This design was run with modified .lib files in place of the original ASAP7 PDK's. Gate delays, capacitances and power were changed (see the excerpt below), so these are not the results of the original ASAP7. The PDK's .lef, .gds and wire RC files are unchanged.

`config.mk`:
```
export PLATFORM = asap7
export DESIGN_NAME = conv1d_stream_engine
export DESIGN_NICKNAME = d
export VERILOG_FILES = /design/src/rtl/conv_pkg.sv /design/src/rtl/conv_mac.sv /design/src/rtl/conv1d_stream_engine.sv
export SDC_FILE = /design/constraint.sdc
export NUM_CORES = 1
export LEC_CHECK = 0
export BUFFER_PORTS_ARGS = -buffer_cell BUFx2_ASAP7_75t_R
export CELL_PAD_IN_SITES_DETAIL_PLACEMENT = 1
export CELL_PAD_IN_SITES_GLOBAL_PLACEMENT = 2
export CORE_AREA = 2.5 2.5 13.2 17.7
export CORNER = WC
export CTS_BUF_LIST = BUFx4_ASAP7_75t_R
export CTS_CLUSTER_DIAMETER = 5
export CTS_CLUSTER_SIZE = 10
export DETAILED_ROUTE_END_ITERATION = 16
export DIE_AREA = 0 0 15.7 20.2
export PLACE_DENSITY_LB_ADDON = 0.2
export SLEW_MARGIN = 30
export SYNTH_ARGS = -nofsm -noshare
export SYNTH_HDL_FRONTEND = slang
export SYNTH_SLANG_ARGS = --single-unit
export WC_NLDM_LIB_FILES = /design/modified/asap7sc7p5t_AO_RVT_SS_nldm_211120.lib /design/modified/asap7sc7p5t_INVBUF_RVT_SS_nldm_220122.lib /design/modified/asap7sc7p5t_OA_RVT_SS_nldm_211120.lib /design/modified/asap7sc7p5t_SIMPLE_RVT_SS_nldm_211120.lib /design/modified/asap7sc7p5t_SEQ_RVT_SS_nldm_220123.lib
```
`constraint.sdc`:
```
# times in ps, capacitances in fF
create_clock -name clk -period 1576 [get_ports clk]
set_input_delay 157.6 -clock clk [delete_from_list [all_inputs] [get_ports clk]]
set_output_delay 157.6 -clock clk [all_outputs]
set_load 2 [all_outputs]
```
`src/rtl/conv_pkg.sv`:
```
// Shared types and sizing helpers for the streaming 1-D convolution engine.
package conv_pkg;

   typedef enum logic [1:0] {IDLE, CONV, DRAIN} state_t;

   // Wide enough that KERNEL full-scale products can be summed without overflow.
   function automatic int acc_width(input int data_w, input int kernel);
      return 2 * data_w + $clog2(kernel);
   endfunction

   function automatic int ptr_width(input int depth);
      return (depth > 1) ? $clog2(depth) : 1;
   endfunction

endpackage

```
`src/rtl/conv_mac.sv`:
```
// Registered multiply-accumulate with signed/unsigned product extension and clear-on-last-tap.
module conv_mac #(
   parameter int DATA_W = 4,
   parameter int ACC_W  = 10,
   parameter int SIGNED = 0
) (
   input  logic              clk,
   input  logic              rst_n,
   input  logic              en,
   input  logic              clr,
   input  logic [DATA_W-1:0] a,
   input  logic [DATA_W-1:0] b,
   output logic [ACC_W-1:0]  acc,
   output logic [ACC_W-1:0]  sum
);

   logic [ACC_W-1:0] prod_ext;

   generate
      if (SIGNED != 0) begin : g_signed
         logic signed [DATA_W-1:0]   a_s;
         logic signed [DATA_W-1:0]   b_s;
         logic signed [2*DATA_W-1:0] prod_s;
         assign a_s      = a;
         assign b_s      = b;
         assign prod_s   = a_s * b_s;
         assign prod_ext = ACC_W'(prod_s);
      end else begin : g_unsigned
         logic [2*DATA_W-1:0] prod_u;
         assign prod_u   = a * b;
         assign prod_ext = ACC_W'(prod_u);
      end
   endgenerate

   // sum already includes this cycle's product, so the last tap can be stored without waiting.
   assign sum = acc + prod_ext;

   always_ff @(posedge clk or negedge rst_n) begin
      if (!rst_n) begin
         acc <= '0;
      end else if (en) begin
         acc <= clr ? '0 : sum;
      end
   end

endmodule

```
`src/rtl/conv1d_stream_engine.sv`:
```
// Streaming 1-D convolution: MAC per window, result FIFO of NUM_OUT entries, pop-on-ReadEn.
module conv1d_stream_engine
   import conv_pkg::*;
#(
   parameter int DATA_W  = 4,
   parameter int KERNEL  = 3,
   parameter int NUM_OUT = 5,
   parameter int SIGNED  = 0,
   parameter int RELU    = 0,
   parameter int ACC_W   = acc_width(DATA_W, KERNEL)
) (
   input  logic              clk,
   input  logic              rst_n,
   input  logic              Start,
   input  logic [DATA_W-1:0] Image,
   input  logic [DATA_W-1:0] Filter,
   input  logic              ReadEn,
   output logic [ACC_W-1:0]  ConvResult,
   output logic              ResultValid,
   output logic              Busy,
   output logic              Done
);

   localparam int PTR_W = ptr_width(NUM_OUT);
   localparam int TAP_W = ptr_width(KERNEL);
   localparam int CNT_W = $clog2(NUM_OUT + 1);

   state_t            state, state_nxt;
   logic [TAP_W-1:0]  tap_cnt;
   logic [PTR_W-1:0]  win_cnt;
   logic [PTR_W-1:0]  wr_ptr;
   logic [PTR_W-1:0]  rd_ptr;
   logic [CNT_W-1:0]  count;
   logic [ACC_W-1:0]  fifo_mem [NUM_OUT];
   logic [ACC_W-1:0]  acc;
   logic [ACC_W-1:0]  sum;
   logic              accept;
   logic              wr_en;
   logic              rd_en;
   logic              win_last;

   function automatic logic [ACC_W-1:0] relu_clamp(input logic [ACC_W-1:0] v);
      if (RELU != 0 && SIGNED != 0 && v[ACC_W-1]) return '0;
      return v;
   endfunction

   assign accept   = Start && (state == IDLE || state == CONV);
   assign wr_en    = accept && (tap_cnt == TAP_W'(KERNEL - 1));
   assign rd_en    = ReadEn && (count != '0);
   assign win_last = (win_cnt == PTR_W'(NUM_OUT - 1));
   assign Busy     = (state == CONV);
   assign Done     = (state == DRAIN);

   conv_mac #(
      .DATA_W (DATA_W),
      .ACC_W  (ACC_W),
      .SIGNED (SIGNED)
   ) u_mac (
      .clk   (clk),
      .rst_n (rst_n),
      .en    (accept),
      .clr   (wr_en),
      .a     (Image),
      .b     (Filter),
      .acc   (acc),
      .sum   (sum)
   );

   always_comb begin
      state_nxt = state;
      case (state)
         IDLE: begin
            if (wr_en && win_last) state_nxt = DRAIN;
            else if (Start)        state_nxt = CONV;
         end
         CONV: begin
            if (wr_en && win_last) state_nxt = DRAIN;
         end
         DRAIN: begin
            if (count == '0 && !Start) state_nxt = IDLE;
         end
         default: state_nxt = IDLE;
      endcase
   end

   always_ff @(posedge clk or negedge rst_n) begin
      if (!rst_n) begin
         state   <= IDLE;
         tap_cnt <= '0;
         win_cnt <= '0;
         wr_ptr  <= '0;
      end else begin
         state <= state_nxt;
         if (accept) begin
            tap_cnt <= wr_en ? '0 : tap_cnt + 1'b1;
         end
         if (wr_en) begin
            win_cnt <= win_cnt + 1'b1;
            wr_ptr  <= (wr_ptr == PTR_W'(NUM_OUT - 1)) ? '0 : wr_ptr + 1'b1;
         end else if (state == DRAIN && state_nxt == IDLE) begin
            win_cnt <= '0;
         end
      end
   end

   // Storage carries no reset: validity is tracked entirely by count.
   always_ff @(posedge clk) begin
      if (wr_en) fifo_mem[wr_ptr] <= relu_clamp(sum);
   end

   always_ff @(posedge clk or negedge rst_n) begin
      if (!rst_n) begin
         rd_ptr      <= '0;
         count       <= '0;
         ConvResult  <= '0;
         ResultValid <= 1'b0;
      end else begin
         ResultValid <= rd_en;
         if (rd_en) begin
            ConvResult <= fifo_mem[rd_ptr];
            rd_ptr     <= (rd_ptr == PTR_W'(NUM_OUT - 1)) ? '0 : rd_ptr + 1'b1;
         end
         count <= count + CNT_W'(wr_en) - CNT_W'(rd_en);
      end
   end

endmodule

```
`asap7_excerpts/config.mk`:
```
# Excerpt of asap7/config.mk
# The design's config.mk overrides what is set with ?=.
export DONT_USE_CELLS          = *x1p*_ASAP7* *xp*_ASAP7*
export DONT_USE_CELLS          += SDF* ICG*
export MIN_ROUTING_LAYER       ?= M2
export MIN_CLK_ROUTING_LAYER   ?= M4
export MAX_ROUTING_LAYER       ?= M7
```
`asap7_excerpts/tech.lef`:
```
# Excerpt of asap7/lef/asap7_tech_1x_201209.lef
LAYER M2
  TYPE ROUTING ;
  DIRECTION HORIZONTAL ;
  WIDTH 0.018 ;
  PITCH 0.045 0.036 ;
END M2
LAYER M3
  TYPE ROUTING ;
  DIRECTION VERTICAL ;
  PITCH 0.036 ;
  WIDTH 0.018 ;
END M3
LAYER M4
  TYPE ROUTING ;
  DIRECTION HORIZONTAL ;
  PITCH 0.048 ;
  WIDTH 0.024 ;
END M4
LAYER M5
  TYPE ROUTING ;
  DIRECTION VERTICAL ;
  PITCH 0.048 ;
  WIDTH 0.024 ;
END M5
LAYER M6
  TYPE ROUTING ;
  DIRECTION HORIZONTAL ;
  PITCH 0.064 ;
  WIDTH 0.032 ;
END M6
LAYER M7
  TYPE ROUTING ;
  DIRECTION VERTICAL ;
  PITCH 0.064 ;
  WIDTH 0.032 ;
  TYPE ROUTING ;
  DIRECTION VERTICAL ;
END M7
# Excerpt of asap7/lef/asap7sc7p5t_28_R_1x_220121a.lef
SITE asap7sc7p5t
  CLASS CORE ;
  SIZE 0.054 BY 0.270 ;
END asap7sc7p5t
```
`asap7_excerpts/setRC.tcl`:
```
# Excerpt of asap7/setRC.tcl
# kohm/um and fF/um, for estimates until the routed wires are extracted.
set_layer_rc -layer M2 -resistance 4.62311E-02 -capacitance 1.84542E-01
set_layer_rc -layer M3 -resistance 3.63251E-02 -capacitance 1.53955E-01
set_layer_rc -layer M4 -resistance 2.03083E-02 -capacitance 1.89434E-01
set_layer_rc -layer M5 -resistance 1.93005E-02 -capacitance 1.71593E-01
set_layer_rc -layer M6 -resistance 1.18619E-02 -capacitance 1.76146E-01
set_layer_rc -layer M7 -resistance 1.25311E-02 -capacitance 1.47030E-01
set_wire_rc -signal -resistance 3.23151E-02 -capacitance 1.73323E-01
set_wire_rc -clock -resistance 5.13971E-02 -capacitance 1.44549E-01
```
`asap7_excerpts/modified/cells.lib`:
```
/* modified .lib: these are not the original PDK's values */
/* An excerpt, not the whole library; the values are the modified ones that the flow read. Cells:
   for some kinds of gate, the type with the most total area after synthesis of the first run. It
   also covers part of the worst setup path after layout of the first run. Delay tables are given
   for some arcs of that path, cut to the rows and columns near its slews and loads. Where several
   tables fit an arc's edges, the slowest sets its delay; tables that set no delay on this path are
   left out. Further tables are examples, with their first few index points only. All files have the
   units and conditions of the first. Everything else is left out. */
/* /design/modified/asap7sc7p5t_AO_RVT_SS_nldm_211120.lib (modified) */
library (asap7sc7p5t_AO_RVT_SS_nldm_211120) {
  delay_model : table_lookup;
  capacitive_load_unit (1,ff);
  leakage_power_unit : "1pW";
  time_unit : "1ps";
  voltage_unit : "1V";
  nom_voltage : 0.63;
  lu_table_template (delay_template_7x7_x1) {
    variable_1 : input_net_transition;
    variable_2 : total_output_net_capacitance;
  }
  power_lut_template (power_template_7x7_x1) {
    variable_1 : input_transition_time;
    variable_2 : total_output_net_capacitance;
  }
  cell (AO21x1_ASAP7_75t_R) {
    area : 0.08748;
    leakage_power () {
      value : 3590.03;
    }
    pin (Y) {
      direction : output;
      function : "(A1 * A2) + (B)";
      internal_power () {
        related_pin : "B";
        when : "(!A1 * !A2)";
        rise_power (power_template_7x7_x1) {
          index_1 ("5, 10");
          index_2 ("0.72, 1.44");
          values ( \
            "0.145319, 0.150086", \
            "0.141109, 0.146061" \
          );
        }
      }
    }
    pin (A1) {
      direction : input;
      capacitance : 0.473346;
      rise_capacitance : 0.473346;
      fall_capacitance : 0.466495;
    }
    pin (A2) {
      direction : input;
      capacitance : 0.485992;
      rise_capacitance : 0.485773;
      fall_capacitance : 0.485992;
    }
    pin (B) {
      direction : input;
      capacitance : 0.48681;
      rise_capacitance : 0.483314;
      fall_capacitance : 0.48681;
    }
  }
  cell (AO22x1_ASAP7_75t_R) {
    area : 0.13122;
    pin (Y) {
      direction : output;
      function : "(A1 * A2) + (B1 * B2)";
      timing () {
        related_pin : "B1";
        timing_sense : positive_unate;
        timing_type : combinational;
        when : "(!A1 * A2 * B2)";
        cell_rise (delay_template_7x7_x1) {
          index_1 ("20, 40, 80");
          index_2 ("0.72, 1.44, 2.88");
          values ( \
            "44.4493, 51.9587, 65.259", \
            "50.8444, 58.3927, 71.7332", \
            "60.8995, 68.684, 82.2456" \
          );
        }
      }
    }
    pin (A1) {
      direction : input;
      capacitance : 0.319622;
      rise_capacitance : 0.319622;
      fall_capacitance : 0.318336;
    }
    pin (A2) {
      direction : input;
      capacitance : 0.350225;
      rise_capacitance : 0.34804;
      fall_capacitance : 0.350225;
    }
    pin (B1) {
      direction : input;
      capacitance : 0.340225;
      rise_capacitance : 0.340225;
      fall_capacitance : 0.335824;
    }
    pin (B2) {
      direction : input;
      capacitance : 0.363751;
      rise_capacitance : 0.363751;
      fall_capacitance : 0.363582;
    }
  }
}
/* /design/modified/asap7sc7p5t_INVBUF_RVT_SS_nldm_220122.lib (modified) */
library (asap7sc7p5t_INVBUF_RVT_SS_nldm_211120) {
  lu_table_template (delay_template_7x7_x1) {
    variable_1 : input_net_transition;
    variable_2 : total_output_net_capacitance;
  }
  cell (BUFx2_ASAP7_75t_R) {
    area : 0.0729;
    leakage_power () {
      value : 3036.3;
    }
    pin (Y) {
      direction : output;
      function : "A";
      timing () {
        related_pin : "A";
        timing_sense : positive_unate;
        timing_type : combinational;
        cell_rise (delay_template_7x7_x1) {
          index_1 ("5, 10");
          index_2 ("2.88, 5.76");
          values ( \
            "23.1697, 30.705", \
            "24.668, 32.1257" \
          );
        }
      }
    }
    pin (A) {
      direction : input;
      capacitance : 0.460915;
      rise_capacitance : 0.460915;
      fall_capacitance : 0.460801;
    }
  }
  cell (INVx1_ASAP7_75t_R) {
    area : 0.04374;
    leakage_power () {
      value : 784.945;
    }
    pin (Y) {
      direction : output;
      function : "!A";
      timing () {
        related_pin : "A";
        timing_sense : negative_unate;
        timing_type : combinational;
        cell_rise (delay_template_7x7_x1) {
          index_1 ("10, 20, 40");
          index_2 ("1.44, 2.88, 5.76");
          values ( \
            "13.3043, 20.8098, 35.7215", \
            "16.2233, 23.7456, 38.6398", \
            "21.7292, 29.8937, 44.8309" \
          );
        }
      }
    }
    pin (A) {
      direction : input;
      capacitance : 0.578766;
      rise_capacitance : 0.578766;
      fall_capacitance : 0.578112;
    }
  }
}
/* /design/modified/asap7sc7p5t_OA_RVT_SS_nldm_211120.lib (modified) */
library (asap7sc7p5t_OA_RVT_SS_nldm_211120) {
  lu_table_template (delay_template_7x7_x1) {
    variable_1 : input_net_transition;
    variable_2 : total_output_net_capacitance;
  }
  power_lut_template (power_template_7x7_x1) {
    variable_1 : input_transition_time;
    variable_2 : total_output_net_capacitance;
  }
  cell (OA211x2_ASAP7_75t_R) {
    area : 0.11664;
    leakage_power () {
      value : 2401.85;
    }
    pin (Y) {
      direction : output;
      function : "(A1 * B * C) + (A2 * B * C)";
      timing () {
        related_pin : "A1";
        timing_sense : positive_unate;
        timing_type : combinational;
        cell_fall (delay_template_7x7_x1) {
          index_1 ("20, 40");
          index_2 ("1.44, 2.88");
          values ( \
            "47.5258, 53.0746", \
            "51.7664, 57.3195" \
          );
        }
      }
      internal_power () {
        related_pin : "C";
        when : "(!A1 * A2 * B)";
        rise_power (power_template_7x7_x1) {
          index_1 ("5, 10");
          index_2 ("1.44, 2.88, 5.76");
          values ( \
            "0.191791, 0.196817, 0.203963", \
            "0.19089, 0.19593, 0.203143" \
          );
        }
      }
    }
    pin (A1) {
      direction : input;
      capacitance : 0.407266;
      rise_capacitance : 0.405049;
      fall_capacitance : 0.407266;
    }
    pin (A2) {
      direction : input;
      capacitance : 0.433263;
      rise_capacitance : 0.433263;
      fall_capacitance : 0.432858;
    }
    pin (B) {
      direction : input;
      capacitance : 0.328448;
      rise_capacitance : 0.328448;
      fall_capacitance : 0.323941;
    }
    pin (C) {
      direction : input;
      capacitance : 0.33764;
      rise_capacitance : 0.33764;
      fall_capacitance : 0.331442;
    }
  }
}
/* /design/modified/asap7sc7p5t_SIMPLE_RVT_SS_nldm_211120.lib (modified) */
library (asap7sc7p5t_SIMPLE_RVT_SS_nldm_211120) {
  lu_table_template (delay_template_7x7_x1) {
    variable_1 : input_net_transition;
    variable_2 : total_output_net_capacitance;
  }
  cell (AND2x2_ASAP7_75t_R) {
    area : 0.08748;
    leakage_power () {
      value : 4020.06;
    }
    pin (Y) {
      direction : output;
      function : "(A * B)";
      timing () {
        related_pin : "B";
        timing_sense : positive_unate;
        timing_type : combinational;
        cell_rise (delay_template_7x7_x1) {
          index_1 ("20, 40");
          index_2 ("1.44, 2.88");
          values ( \
            "40.7494, 47.7758", \
            "48.5516, 55.5494" \
          );
        }
      }
    }
    pin (A) {
      direction : input;
      capacitance : 0.447496;
      rise_capacitance : 0.447496;
      fall_capacitance : 0.437154;
    }
    pin (B) {
      direction : input;
      capacitance : 0.490388;
      rise_capacitance : 0.489888;
      fall_capacitance : 0.490388;
    }
  }
  cell (FAx1_ASAP7_75t_R) {
    area : 0.20412;
    leakage_power () {
      value : 4109.92;
    }
    pin (CON) {
      direction : output;
      function : "(!A * !B) + (!A * !CI) + (!B * !CI)";
    }
    pin (SN) {
      direction : output;
      function : "(A * B * !CI) + (A * !B * CI) + (!A * B * CI) + (!A * !B * !CI)";
      timing () {
        related_pin : "CI";
        timing_sense : non_unate;
        timing_type : combinational;
        cell_fall (delay_template_7x7_x1) {
          index_1 ("20, 40, 80");
          index_2 ("2.88, 5.76");
          values ( \
            "107.275, 181.629", \
            "112.161, 186.623", \
            "123.142, 196.272" \
          );
        }
      }
    }
    pin (A) {
      direction : input;
      capacitance : 2.05133;
      rise_capacitance : 2.05133;
      fall_capacitance : 2.04731;
    }
    pin (B) {
      direction : input;
      capacitance : 2.24452;
      rise_capacitance : 2.24328;
      fall_capacitance : 2.24452;
    }
    pin (CI) {
      direction : input;
      capacitance : 1.70324;
      rise_capacitance : 1.69763;
      fall_capacitance : 1.70324;
    }
  }
  cell (NAND2x1_ASAP7_75t_R) {
    area : 0.08748;
    leakage_power () {
      value : 1142.29;
    }
    pin (Y) {
      direction : output;
      function : "(!A) + (!B)";
      timing () {
        related_pin : "A";
        timing_sense : negative_unate;
        timing_type : combinational;
        cell_rise (delay_template_7x7_x1) {
          index_1 ("5, 10");
          index_2 ("0.72, 1.44");
          values ( \
            "16.9077, 22.269", \
            "18.7649, 24.1722" \
          );
        }
      }
    }
    pin (A) {
      direction : input;
      capacitance : 1.09138;
      rise_capacitance : 1.09138;
      fall_capacitance : 1.05306;
    }
    pin (B) {
      direction : input;
      capacitance : 1.09084;
      rise_capacitance : 1.09074;
      fall_capacitance : 1.09084;
    }
  }
  cell (NOR2x1_ASAP7_75t_R) {
    area : 0.08748;
    leakage_power () {
      value : 2813.26;
    }
    pin (Y) {
      direction : output;
      function : "(!A * !B)";
      timing () {
        related_pin : "A";
        timing_sense : negative_unate;
        timing_type : combinational;
        cell_rise (delay_template_7x7_x1) {
          index_1 ("5, 10, 20");
          index_2 ("0.72, 1.44, 2.88");
          values ( \
            "13.108, 17.4791, 26.1259", \
            "14.6422, 19.0457, 27.728", \
            "17.2981, 21.7345, 30.4696" \
          );
        }
      }
    }
    pin (A) {
      direction : input;
      capacitance : 1.10004;
      rise_capacitance : 1.06832;
      fall_capacitance : 1.10004;
    }
    pin (B) {
      direction : input;
      capacitance : 1.11812;
      rise_capacitance : 1.11812;
      fall_capacitance : 1.1161;
    }
  }
  cell (OR3x1_ASAP7_75t_R) {
    area : 0.08748;
    leakage_power () {
      value : 1646.38;
    }
    pin (Y) {
      direction : output;
      function : "(A) + (B) + (C)";
      timing () {
        related_pin : "A";
        timing_sense : positive_unate;
        timing_type : combinational;
        cell_rise (delay_template_7x7_x1) {
          index_1 ("5, 10");
          index_2 ("0.72, 1.44");
          values ( \
            "21.9459, 27.5056", \
            "23.9354, 29.5225" \
          );
        }
      }
    }
    pin (A) {
      direction : input;
      capacitance : 0.626064;
      rise_capacitance : 0.626064;
      fall_capacitance : 0.62522;
    }
    pin (B) {
      direction : input;
      capacitance : 0.582429;
      rise_capacitance : 0.574912;
      fall_capacitance : 0.582429;
    }
    pin (C) {
      direction : input;
      capacitance : 0.583023;
      rise_capacitance : 0.572839;
      fall_capacitance : 0.583023;
    }
  }
  cell (TIEHIx1_ASAP7_75t_R) {
    area : 0.04374;
    leakage_power () {
      value : 1.88463;
    }
    pin (H) {
      direction : output;
      function : "1";
    }
  }
  cell (XNOR2x2_ASAP7_75t_R) {
    area : 0.16038;
    leakage_power () {
      value : 4132.75;
    }
    pin (Y) {
      direction : output;
      function : "(A * B) + (!A * !B)";
    }
    pin (A) {
      direction : input;
      capacitance : 0.99241;
      rise_capacitance : 0.991515;
      fall_capacitance : 0.99241;
    }
    pin (B) {
      direction : input;
      capacitance : 0.94467;
      rise_capacitance : 0.94467;
      fall_capacitance : 0.851013;
    }
  }
  cell (XOR2x2_ASAP7_75t_R) {
    area : 0.16038;
    pin (Y) {
      direction : output;
      function : "(A * !B) + (!A * B)";
      timing () {
        related_pin : "B";
        timing_sense : negative_unate;
        timing_type : combinational;
        when : "A";
        cell_rise (delay_template_7x7_x1) {
          index_1 ("10, 20, 40, 80");
          index_2 ("2.88, 5.76");
          values ( \
            "50.1659, 59.4438", \
            "53.3473, 62.617", \
            "59.3099, 68.5951", \
            "68.2106, 77.5119" \
          );
        }
      }
    }
    pin (A) {
      direction : input;
      capacitance : 0.931981;
      rise_capacitance : 0.861858;
      fall_capacitance : 0.931981;
    }
    pin (B) {
      direction : input;
      capacitance : 0.991272;
      rise_capacitance : 0.991272;
      fall_capacitance : 0.982467;
    }
  }
}
/* /design/modified/asap7sc7p5t_SEQ_RVT_SS_nldm_220123.lib (modified) */
library (asap7sc7p5t_SEQ_RVT_SS_nldm_220123) {
  lu_table_template (delay_template_7x7) {
    variable_1 : input_net_transition;
    variable_2 : total_output_net_capacitance;
  }
  power_lut_template (passive_power_template_7x1) {
    variable_1 : input_transition_time;
  }
  cell (DFFHQNx1_ASAP7_75t_R) {
    area : 0.2916;
    leakage_power () {
      value : 3368.62;
    }
    pin (QN) {
      direction : output;
      function : "IQN";
      timing () {
        related_pin : "CLK";
        timing_sense : non_unate;
        timing_type : rising_edge;
        cell_rise (delay_template_7x7) {
          index_1 ("5, 10");
          index_2 ("0.72, 1.44");
          values ( \
            "57.8705, 64.2891", \
            "59.3884, 65.8027" \
          );
        }
      }
    }
    pin (CLK) {
      direction : input;
      capacitance : 0.549365;
      rise_capacitance : 0.549277;
      fall_capacitance : 0.549365;
      internal_power () {
        when : "(!D * !QN)";
        fall_power (passive_power_template_7x1) {
          index_1 ("5, 10");
          values ( \
            "0.830396, 0.826526" \
          );
        }
      }
    }
    pin (D) {
      direction : input;
      capacitance : 0.645413;
      rise_capacitance : 0.645413;
      fall_capacitance : 0.637948;
    }
    ff (IQN,IQNN) {
      clocked_on : "CLK";
      next_state : "!D";
    }
  }
}
```
(results with the modified .lib)
# Use of the excerpt's cells after synthesis of the first run
[synth_cells_by_type]
columns = ["cell", "count", "total_area_um2"]
rows = [
  ["DFFHQNx1", 50, 14.580],
  ["AO21x1", 70, 6.124],
  ["OA211x2", 35, 4.082],
  ["AND2x2", 44, 3.849],
  ["XNOR2x2", 23, 3.689],
  ["NAND2x1", 41, 3.587],
  ["INVx1", 80, 3.499],
  ["NOR2x1", 28, 2.449],
  ["FAx1", 9, 1.837],
  ["BUFx2", 22, 1.604],
  ["OR3x1", 18, 1.575],
  ["AO22x1", 8, 1.050],
  ["XOR2x2", 5, 0.802],
  ["TIEHIx1", 1, 0.044],
  ["other types (21)", 120, 23.372],
  ["all cells", 554, 72.142],
]

# Slew, load and delay along the final worst setup path of the first run
# Extracted parasitics: loads include the wires, and delays are computed at the effective capacitance, not at the whole load.
[layout_path_start]
path_type = "input-to-reg"
port_arrival_ps = 157.6
[layout_path_arcs]
columns = ["cell", "arc", "edges", "wire_delay_in_ps", "input_transition_ps", "fanout", "load_cap_fF", "cell_delay_ps", "out_arrival_ps"]
rows = [
  ["BUFx2", "A to Y", "rise to rise", 0.0, 0.1, 8, 5.66, 28.9, 186.5],
  ["AND2x2", "B to Y", "rise to rise", 0.3, 36.7, 2, 2.28, 51.3, 238.1],
  ["XNOR2x2", "B to Y", "rise to fall", 0.2, 30.6, 1, 0.90, 51.0, 289.4],
  ["XNOR2x2", "B to Y", "fall to rise", 0.1, 14.3, 1, 2.34, 43.4, 332.9],
  ["FAx1", "B to SN", "rise to fall", 0.2, 23.4, 1, 0.67, 51.3, 384.3],
  ["INVx1", "A to Y", "fall to rise", 0.1, 33.5, 1, 1.74, 21.6, 405.9],
  ["FAx1", "CI to SN", "rise to fall", 0.1, 27.2, 4, 4.70, 155.1, 561.1],
  ["FAx1", "B to CON", "fall to rise", 0.2, 158.8, 1, 0.61, 55.2, 616.5],
  ["INVx1", "A to Y", "rise to fall", 0.0, 72.8, 2, 2.34, 30.4, 646.9],
  ["MAJx2", "C to Y", "fall to fall", 0.2, 33.6, 1, 1.17, 40.9, 688.1],
  ["MAJx2", "C to Y", "fall to fall", 0.1, 18.4, 3, 2.03, 40.2, 728.3],
  ["OA211x2", "A1 to Y", "fall to fall", 0.2, 21.8, 1, 0.46, 44.2, 772.6],
  ["AO221x1", "C to Y", "fall to fall", 0.0, 18.3, 1, 1.02, 66.3, 839.0],
  ["XOR2x2", "B to Y", "fall to rise", 0.1, 30.7, 6, 3.34, 57.9, 897.0],
  ["AO22x1", "B1 to Y", "rise to rise", 0.3, 30.0, 1, 0.70, 47.5, 944.7],
]
[layout_path_end]
arrival_ps = 944.8
t_required_ps = 1619.5
slack_ps = 674.7

(results with the modified .lib)
==> results of run 1 <==
==> state kept, by name, summed over array words and instances (netlist names) <==
signal and count:
tap_cnt 2, rd_ptr 3, wr_ptr 3, state 2, ConvResult 10, ResultValid 1, fifo_mem 50, count 3
u_mac.acc 10, win_cnt 3
==> layout make-up <==
class                           count  area share
Tap cell                          110      0.0407
Sequential cell                    87       0.363
Clock buffer                        9      0.0116
Clock inverter                      7     0.00961
Inverter                           80      0.0444
Multi-Input combinational cell    360       0.478
Tie cell                           37      0.0205
Timing Repair Buffer               30      0.0325
==> where the power goes <==
group,leakage [nW],switching [mW],internal [mW]
registers,261,0.0167,0.160
logic,848,0.0701,0.104
clock network,33.1,0.0203,0.0163
==> worst max-delay path, stage by stage <==
cell and delay, ps:
BUFx2 29, AND2x2 51, XNOR2x2 51, XNOR2x2 43
FAx1 51, INVx1 22, FAx1 155, FAx1 55
INVx1 30, MAJx2 41, MAJx2 40, OA211x2 44
AO221x1 66, XOR2x2 58, AO22x1 47
==> worst paths after layout <==
path                                           from                         to  slack [ps]  cells past startpoint
setup / recovery                          Filter[1]   u_mac.acc[8]$_DFFE_PN0P_         675                     15
hold / removal                                rst_n         count[2]$_DFF_PN0_          83                      1
setup reg to reg           u_mac.acc[1]$_DFFE_PN0P_   u_mac.acc[8]$_DFFE_PN0P_         887                     12
hold reg to reg            fifo_mem[2][7]$_DFFE_PP_   fifo_mem[2][7]$_DFFE_PP_          88                      3
max in group asynchronous                     rst_n  ConvResult[3]$_DFFE_PN0P_        1412                      2
min in group clk           fifo_mem[2][7]$_DFFE_PP_   fifo_mem[2][7]$_DFFE_PP_          88                      3
==> stage by stage <==
stage | util | power [mW]
6_report | 0.499 | 0.389
5_1_grt | 0.499 | 0.401
3_5_place_dp | 0.488 | 0.355
4_1_cts | 0.498 | 0.389
2_1_floorplan | - | 0.336
3_3_place_gp | 0.485 | 0.352
==> layout by cell type, fill, tap and decap left out, types with 4 or more instances in the layout <==
cell type,n
AND2x2,44
AO22x1,8
BUFx4,9
AND3x1,15
OA21x2,18
INVx1,82
AOI21x1,15
DFFHQNx1,50
FAx1,9
DFFASRHQNx1,37
AO21x1,70
NAND2x1,41
NOR2x1,28
AND4x1,5
XNOR2x2,23
BUFx2,26
OR2x2,6
TIEHIx1,37
OR3x1,18
OAI21x1,4
OA211x2,35
XOR2x2,5
==> logic make-up (layout without fill, tap and decap cells) <==
kind of cell	count (synthesis)	after routing	share of synthesized area
xor+xnor	28	28	0.0622
other cells	1	37	0.000606
simple gates	162	162	0.201
flops	87	87	0.397
fa+ha+maj	12	12	0.0309
buf+inv	106	126	0.0800
compound gates	158	158	0.229
==> metal layers <==
metal	part of all wire	GRT usage	wire length (µm)	vias up
M3	0.54	0.123	759	104
M7	0	0	0	-
M2	0.39	0.109	538	2608
M5	0.017	0.0122	23	2
M6	0	0	0	0
M4	0.051	0.0121	71	22
M1	-	-	-	1866
==> flow_summary.toml, run 1 <==
[floorplan]
die_area_um2 = 317
start_util = 0.457
die_w_um = 15.7
core_um2 = 158
io_pins = 25
die_y_um = 20.2
core.rowCount = 55

[critical_path]
crit_required_ps = 1619
critPathLaunchType = "input pin"
path_max_fanout = 8
critPathArrivalTime_ps = 945
critical_path_class = "input pin to register"
cp-end-kind = "register"

[yosys]
yosys-top-cells-count = "80 x INVx1, 70 x AO21x1, 50 x DFFHQNx1, 44 x AND2x2, 41 x NAND2x1"
synth_top_cell_by_area = "DFFHQNx1"
ys_types = 35
synth_flop_cell = "DFFHQNx1"
netlist.area_leader.share = 0.202
synth.area.top_cells = "DFFHQNx1 20%, DFFASRHQNx1 19%, AO21x1 8.5%"
synthArstFlopShare = 0.425
yosysMostFrequentCell = "INVx1"
avgSynthCellArea_um2 = 0.130
synth-seq-area-share = 0.397
synth_warnings = 1
syn_area_um2 = 72.1
synth-seq-cells = 87
synth_cells = 554

[drt]
wirelength_um = 1390
drcViolationCount = 0
avgViaCountPerCell = 6.39
first_iter_violations = 134
wl_per_cell_um = 1.93
num_vias = 4602
dr.pass1.iters = 3
ant_nets = 0

[final_layout]
multiInputGateArea_um2 = 37.7
fill_cells = 1076
layout-drive-gt1-share = 0.305
area_growth_pct = 9.36
layout.nets = 626
num_antenna_cells = 0
final_cell_area_um2 = 78.9
ff_latch_area_um2 = 28.6
finalNonFillerCells = 720

[global_route]
grt_usage = 0.0535
grt_pass1_vias = 4619
overflow = 0
grt_pass1_wl_um = 2230
grt_max_degree = 44

[sta]
drv_slew = 0
rsz0062_at_grt = "false"
tns_ps = 0
setup_viol = 0
timing.fmax_ghz = 1.11
min_period_over_period = 0.572
hold_ws_ps = 83.1
fin_ws_ps = 675
hold_viol_final = 0
period_needed_ps = 901
slew-limit-headroom = 0.399
worst_pin_slew_ps = 192
finClkSkew_ps = 7.58

[placement]
place_ws_ps = 593
gp_congestion = 0.527
post_dp_cell_area_um2 = 77.1
hpwl_um = 1050
io_buffer_count = 24
place_inst = 702

[clock_network]
clock_path_buffers = 2
cts_sinks = 87
cts_tree = "done"
cts_setup_buffers = 0
ctsHoldBuffers = 0
cts_root_buffer = "BUFx4"
clk_pin_slew_worst_paths_ps = 38
htreeDepth = 3
cts_buffers = 9
insertion_delay_ps = 74
cts_resized = 0

[status]
status = "finished clean"

[hold_path]
hold_class = "input pin to async pin"

[power]
vdd_drop_max_uv = 1960
leakage_nw = 1140
power_density_mw_per_mm2 = 4930

[job]
cap_violations = 0
No activity file was read; power rests on OpenSTA's default activity.
==> inputs of run 2 (changes only) <==
--- a/config.mk
+++ b/config.mk
@@ -5,16 +5,17 @@
 export SDC_FILE = /design/constraint.sdc
 export NUM_CORES = 1
 export LEC_CHECK = 0
+export ABC_AREA = 1
 export BUFFER_PORTS_ARGS = -buffer_cell BUFx2_ASAP7_75t_R
 export CELL_PAD_IN_SITES_DETAIL_PLACEMENT = 1
 export CELL_PAD_IN_SITES_GLOBAL_PLACEMENT = 2
-export CORE_AREA = 2.5 2.5 13.2 17.7
+export CORE_AREA = 2.5 2.5 13.3 17.7
 export CORNER = WC
 export CTS_BUF_LIST = BUFx4_ASAP7_75t_R
 export CTS_CLUSTER_DIAMETER = 5
 export CTS_CLUSTER_SIZE = 10
 export DETAILED_ROUTE_END_ITERATION = 16
-export DIE_AREA = 0 0 15.7 20.2
+export DIE_AREA = 0 0 15.8 20.2
 export PLACE_DENSITY_LB_ADDON = 0.2
 export SLEW_MARGIN = 30
 export SYNTH_ARGS = -nofsm -noshare
==> constraint.sdc (replaced) <==
# times in ps, capacitances in fF
create_clock -name clk -period 910 [get_ports clk]
set_input_delay 91 -clock clk [delete_from_list [all_inputs] [get_ports clk]]
set_output_delay 91 -clock clk [all_outputs]
set_load 2 [all_outputs]
(results with the modified .lib)
==> flow_summary.toml, run 2 <==
[placement]
hpwl_um = 939
place_inst = 640
place_ws_ps = 122
io_buffer_count = 24
post_dp_cell_area_um2 = 73.1
gp_congestion = 0.524

[clock_network]
cts_sinks = 87
cts_root_buffer = "BUFx4"
clk_pin_slew_worst_paths_ps = 42
cts_tree = "done"
cts_resized = 0
clock_path_buffers = 2
insertion_delay_ps = 76
htreeDepth = 3
ctsHoldBuffers = 0
cts_buffers = 9
cts_setup_buffers = 0

[hold_path]
hold_class = "input pin to async pin"

[critical_path]
rr_worst_depth = 10
critical_path_class = "input pin to register"
crit_required_ps = 956
cpPeakStageDelay_ps = 137
cp-end-kind = "register"
worstPathCellList = "BUFx2 -> NAND2x1 -> XOR2x2 -> XOR2x2 -> FAx1 -> INVx1 -> FAx1 -> FAx1 -> INVx1 -> NOR2x1 -> OA31x2 -> NAND2x1 -> OAI21x1 -> XOR2x2 -> AO21x2"
worst_path_max_delay_cell = "FAx1"
critPathLaunchType = "input pin"
critPathBufInv = 3
path_max_fanout = 6
crit_family = "adder cells"
cp.depth = 15
critPathArrivalTime_ps = 746

[sta]
finClkSkew_ps = 7.24
fin_ws_ps = 210
tns_ps = 0
worst_pin_slew_ps = 180
timing.fmax_ghz = 1.43
setup_viol = 0
hold_viol_final = 0
period_needed_ps = 700
min_period_over_period = 0.770
rsz0062_at_grt = "false"
slew-limit-headroom = 0.438
drv_slew = 0

[global_route]
grt_max_degree = 38
overflow = 0
grt_pass1_vias = 4079
grt_usage = 0.0498
grt_pass1_wl_um = 2060

[yosys]
ys_types = 36
synth-seq-area-share = 0.422
yosysMostFrequentCell = "INVx1"
synth_warnings = 1
synth_flop_cell = "DFFHQNx1"
netlist.area_leader.share = 0.215
synth-seq-cells = 87
avgSynthCellArea_um2 = 0.140
yosys-top-cells-count = "70 x INVx1, 56 x OA21x2, 54 x NAND2x1, 50 x DFFHQNx1, 37 x DFFASRHQNx1"
synth.area.top_cells = "DFFHQNx1 21%, DFFASRHQNx1 21%, OA21x2 8.4%"
synthArstFlopShare = 0.425
synth_cells = 486
syn_area_um2 = 67.8
synth_top_cell_by_area = "DFFHQNx1"

[final_layout]
area_growth_pct = 10.8
largest_register = "fifo_mem"
largest_register_ffs = 50
final_cell_area_um2 = 75.2
layout.nets = 562
num_antenna_cells = 0
layout-drive-gt1-share = 0.335
final_util = 0.471
final_common_cell = "INVx1"
fill_cells = 1021
top_regs = "fifo_mem: 50 flops, ConvResult: 10 flops, u_mac.acc: 10 flops"
finalNonFillerCells = 656
mostFrequentLayoutCells = "70 x INVx1, 56 x OA21x2, 54 x NAND2x1"

[floorplan]
core.rowCount = 55
die_area_um2 = 319
io_pins = 25
core_um2 = 160
start_util = 0.425
die_w_um = 15.8
die_y_um = 20.2

[status]
status = "finished clean"

[drt]
drcViolationCount = 0
wl_per_cell_um = 1.98
num_vias = 4112
wirelength_um = 1300
dr.pass1.iters = 3
ant_nets = 0
first_iter_violations = 49
avgViaCountPerCell = 6.27

[power]
leakage_nw = 916
power_density_mw_per_mm2 = 9170
vdd_drop_max_uv = 3150

[job]
cap_violations = 0
## run 2: layout make-up
class	count	area (µm²)	share of cell area
clock buffer	9	0.919	0.0122
clock inverter	7	1.18	0.0157
inverter	77	3.47	0.0462
tie	37	1.62	0.0215
timing repair buffer	27	2.01	0.0268
sequential	87	28.6	0.381
multi-input combinational	302	34.2	0.454
tap	110	3.21	0.0427
## run 2: routing by layer
metal | routed length [µm] | track usage
M4 | 66 | 0.0135
M7 | 0 | 0
M6 | 0 | 0
M5 | 24 | 0.0119
M2 | 493 | 0.0982
M3 | 712 | 0.114
## run 2: worst paths after layout
kind | from | endpoint | slack (ps)
worst max-delay path | Filter[2] | u_mac.acc[8]$_DFFE_PN0P_ | 210
worst min-delay path | rst_n | ConvResult[1]$_DFFE_PN0P_ | 55
worst max register to register | u_mac.acc[2]$_DFFE_PN0P_ | u_mac.acc[8]$_DFFE_PN0P_ | 342
worst min register to register | u_mac.acc[7]$_DFFE_PN0P_ | u_mac.acc[7]$_DFFE_PN0P_ | 74
max in group asynchronous | rst_n | u_mac.acc[6]$_DFFE_PN0P_ | 802
min in group clk | Start | u_mac.acc[9]$_DFFE_PN0P_ | 57
## run 2: kinds of logic after synthesis
logic type | after synthesis | synth area share
DFF | 87 | 0.422
buffers and inverters | 96 | 0.0739
other | 1 | 0.000645
adders and majority gates | 12 | 0.0329
xor gates and xnor gates | 29 | 0.0690
AOI/OAI and AO/OA | 143 | 0.239
and+or+nand+nor | 118 | 0.162
## run 2: through the flow
step | hold WS (ps) | power, mW
3_5_place_dp | 72.6 | 0.628
3_3_place_gp | 72.4 | 0.624
6_report | 55.2 | 0.689
5_1_grt | 53.1 | 0.710
4_1_cts | 55.1 | 0.694
2_1_floorplan | 67.3 | 0.593
## run 2: power by group
part	leakage, nW	total (mW)	internal, mW	switching, mW
Clock	39.5	0.0706	0.0310	0.0396
Combinational	607	0.294	0.174	0.120
Sequential	270	0.325	0.292	0.0326
==> inputs of run 3 (changes only) <==
--- a/config.mk
+++ b/config.mk
@@ -5,17 +5,17 @@
 export SDC_FILE = /design/constraint.sdc
 export NUM_CORES = 1
 export LEC_CHECK = 0
-export ABC_AREA = 1
+export ABC_AREA = 0
 export BUFFER_PORTS_ARGS = -buffer_cell BUFx2_ASAP7_75t_R
 export CELL_PAD_IN_SITES_DETAIL_PLACEMENT = 1
 export CELL_PAD_IN_SITES_GLOBAL_PLACEMENT = 2
-export CORE_AREA = 2.5 2.5 13.3 17.7
+export CORE_AREA = 2.5 2.5 13.6 18.2
 export CORNER = WC
 export CTS_BUF_LIST = BUFx4_ASAP7_75t_R
 export CTS_CLUSTER_DIAMETER = 5
 export CTS_CLUSTER_SIZE = 10
 export DETAILED_ROUTE_END_ITERATION = 16
-export DIE_AREA = 0 0 15.8 20.2
+export DIE_AREA = 0 0 16.1 20.7
 export PLACE_DENSITY_LB_ADDON = 0.2
 export SLEW_MARGIN = 30
 export SYNTH_ARGS = -nofsm -noshare
==> constraint.sdc (replaced) <==
# times in ps, capacitances in fF
create_clock -name clk -period 660 [get_ports clk]
set_input_delay 66 -clock clk [delete_from_list [all_inputs] [get_ports clk]]
set_output_delay 66 -clock clk [all_outputs]
set_load 2 [all_outputs]
(results with the modified .lib)
==> flow_summary.toml, run 3 (synthesized netlist as in run 1, its figures left out) <==
[clock_network]
cts_tree = "done"
clk_pin_slew_worst_paths_ps = 38
insertion_delay_ps = 74
cts_root_buffer = "BUFx4"
cts_sinks = 87
cts_buffers = 9
clock_path_buffers = 2
htreeDepth = 3

[drt]
num_vias = 4841
dr.pass1.iters = 4
wl_per_cell_um = 1.85
wirelength_um = 1460
drcViolationCount = 0
first_iter_violations = 111
ant_nets = 0
avgViaCountPerCell = 6.17

[critical_path]
critPathLaunchType = "input pin"
critPathArrivalTime_ps = 737
cp-end-kind = "register"
critPathBufInv = 5
worstPathCellList = "BUFx12f -> AND2x4 -> XNOR2x2 -> XNOR2x2 -> FAx1 -> INVx1 -> FAx1 -> BUFx3 -> FAx1 -> INVx1 -> MAJx2 -> MAJx2 -> OA211x2 -> AO221x1 -> XOR2x2 -> BUFx6f -> AO21x1"
crit_family = "adder cells"
path_max_fanout = 5
timing.rr.start = "u_mac.acc[1]$_DFFE_PN0P_"
cp-startpoint = "Image[0]"
cpPeakStageDelay_ps = 82
worst_path_max_delay_cell = "FAx1"
critical_path_class = "input pin to register"
crit_required_ps = 710
cpMostUsedCell = "FAx1"

[hold_path]
hold_class = "input pin to async pin"

[floorplan]
core_um2 = 170
start_util = 0.426
die_y_um = 20.7
io_pins = 25
core.rowCount = 57
die_area_um2 = 333
die_w_um = 16.1

[sta]
timing.fmax_ghz = 1.46
hold_ws_ps = 7.46
period_needed_ps = 686
rsz0062_at_grt = "true"
setup_viol = 7
worst_pin_slew_ps = 197
min_period_over_period = 1.04
finClkSkew_ps = 7.03
fin_ws_ps = -26.3
hold_viol_final = 0
tns_ps = -155
slew-limit-headroom = 0.384
drv_slew = 0

[power]
power_density_mw_per_mm2 = 11800
leakage_nw = 1390
vdd_drop_max_uv = 4620
power_mw = 1.01

[final_layout]
top_regs = "fifo_mem: 50 flops, ConvResult: 10 flops, u_mac.acc: 10 flops"
largest_register = "fifo_mem"
fill_cells = 1224
layout.nets = 687
layout-drive-gt1-share = 0.370
area_growth_pct = 19.0
largest_register_ffs = 50
multiInputGateArea_um2 = 38.1
num_antenna_cells = 0
ff_latch_area_um2 = 28.6
finalNonFillerCells = 785
final_common_cell = "INVx1"
mostFrequentLayoutCells = "81 x INVx1, 70 x AO21x1, 60 x BUFx3"
final_util = 0.506
final_cell_area_um2 = 85.8

[placement]
place_ws_ps = -138
gp_congestion = 0.530
hpwl_um = 1140
post_dp_cell_area_um2 = 81.8
io_buffer_count = 24
place_inst = 757

[status]
status = "finished, violations left"
violations = "negative setup slack"

[global_route]
overflow = 0
grt_pass1_vias = 4966
grt_pass1_wl_um = 2360
grt_max_degree = 16
grt_usage = 0.0529

[job]
cap_violations = 0
==> run 3: path summary, 6_finish.rpt <==
path	end	slack [ps]	cells after the start
min reg2reg	fifo_mem[3][1]$_DFFE_PP_	88	2
max reg2reg	fifo_mem[1][8]$_DFFE_PP_	24	13
max in group asynchronous	u_mac.acc[4]$_DFFE_PN0P_	571	3
min	count[2]$_DFF_PN0_	7	2
min in group clk	u_mac.acc[7]$_DFFE_PN0P_	50	3
max	fifo_mem[1][8]$_DFFE_PP_	-26	17
==> run 3: what timing repair did <==
item,4_1_cts,5_1_grt
endpoints found under the setup margin,18,18
endpoints found under the hold margin,9,0
gates resized for setup,23,7
hold buffers,1,0
pin swaps,21,6
setup buffers,9,3
==> run 3: layer usage <==
metal / up-vias / track usage / wire length [µm]
M2: 2745 / 0.104 / 553
M7: - / 0 / 0
M5: 0 / 0.0114 / 23
M6: 0 / 0 / 0
M1: 1987 / - / -
M4: 16 / 0.0122 / 56
M3: 93 / 0.124 / 823
==> run 3: area by class of cell <==
type | count | area share
Multi-Input combinational cell | 360 | 0.443
Sequential cell | 87 | 0.333
Timing Repair Buffer | 91 | 0.107
Inverter | 80 | 0.0408
Tap cell | 114 | 0.0387
Tie cell | 37 | 0.0189
Clock buffer | 10 | 0.0119
Clock inverter | 6 | 0.00611
==> run 3: power by group <==
part           switching (mW)  total, mW  internal [mW]
Combinational           0.173      0.495          0.321
Clock                  0.0488     0.0912         0.0424
Sequential             0.0434      0.426          0.382
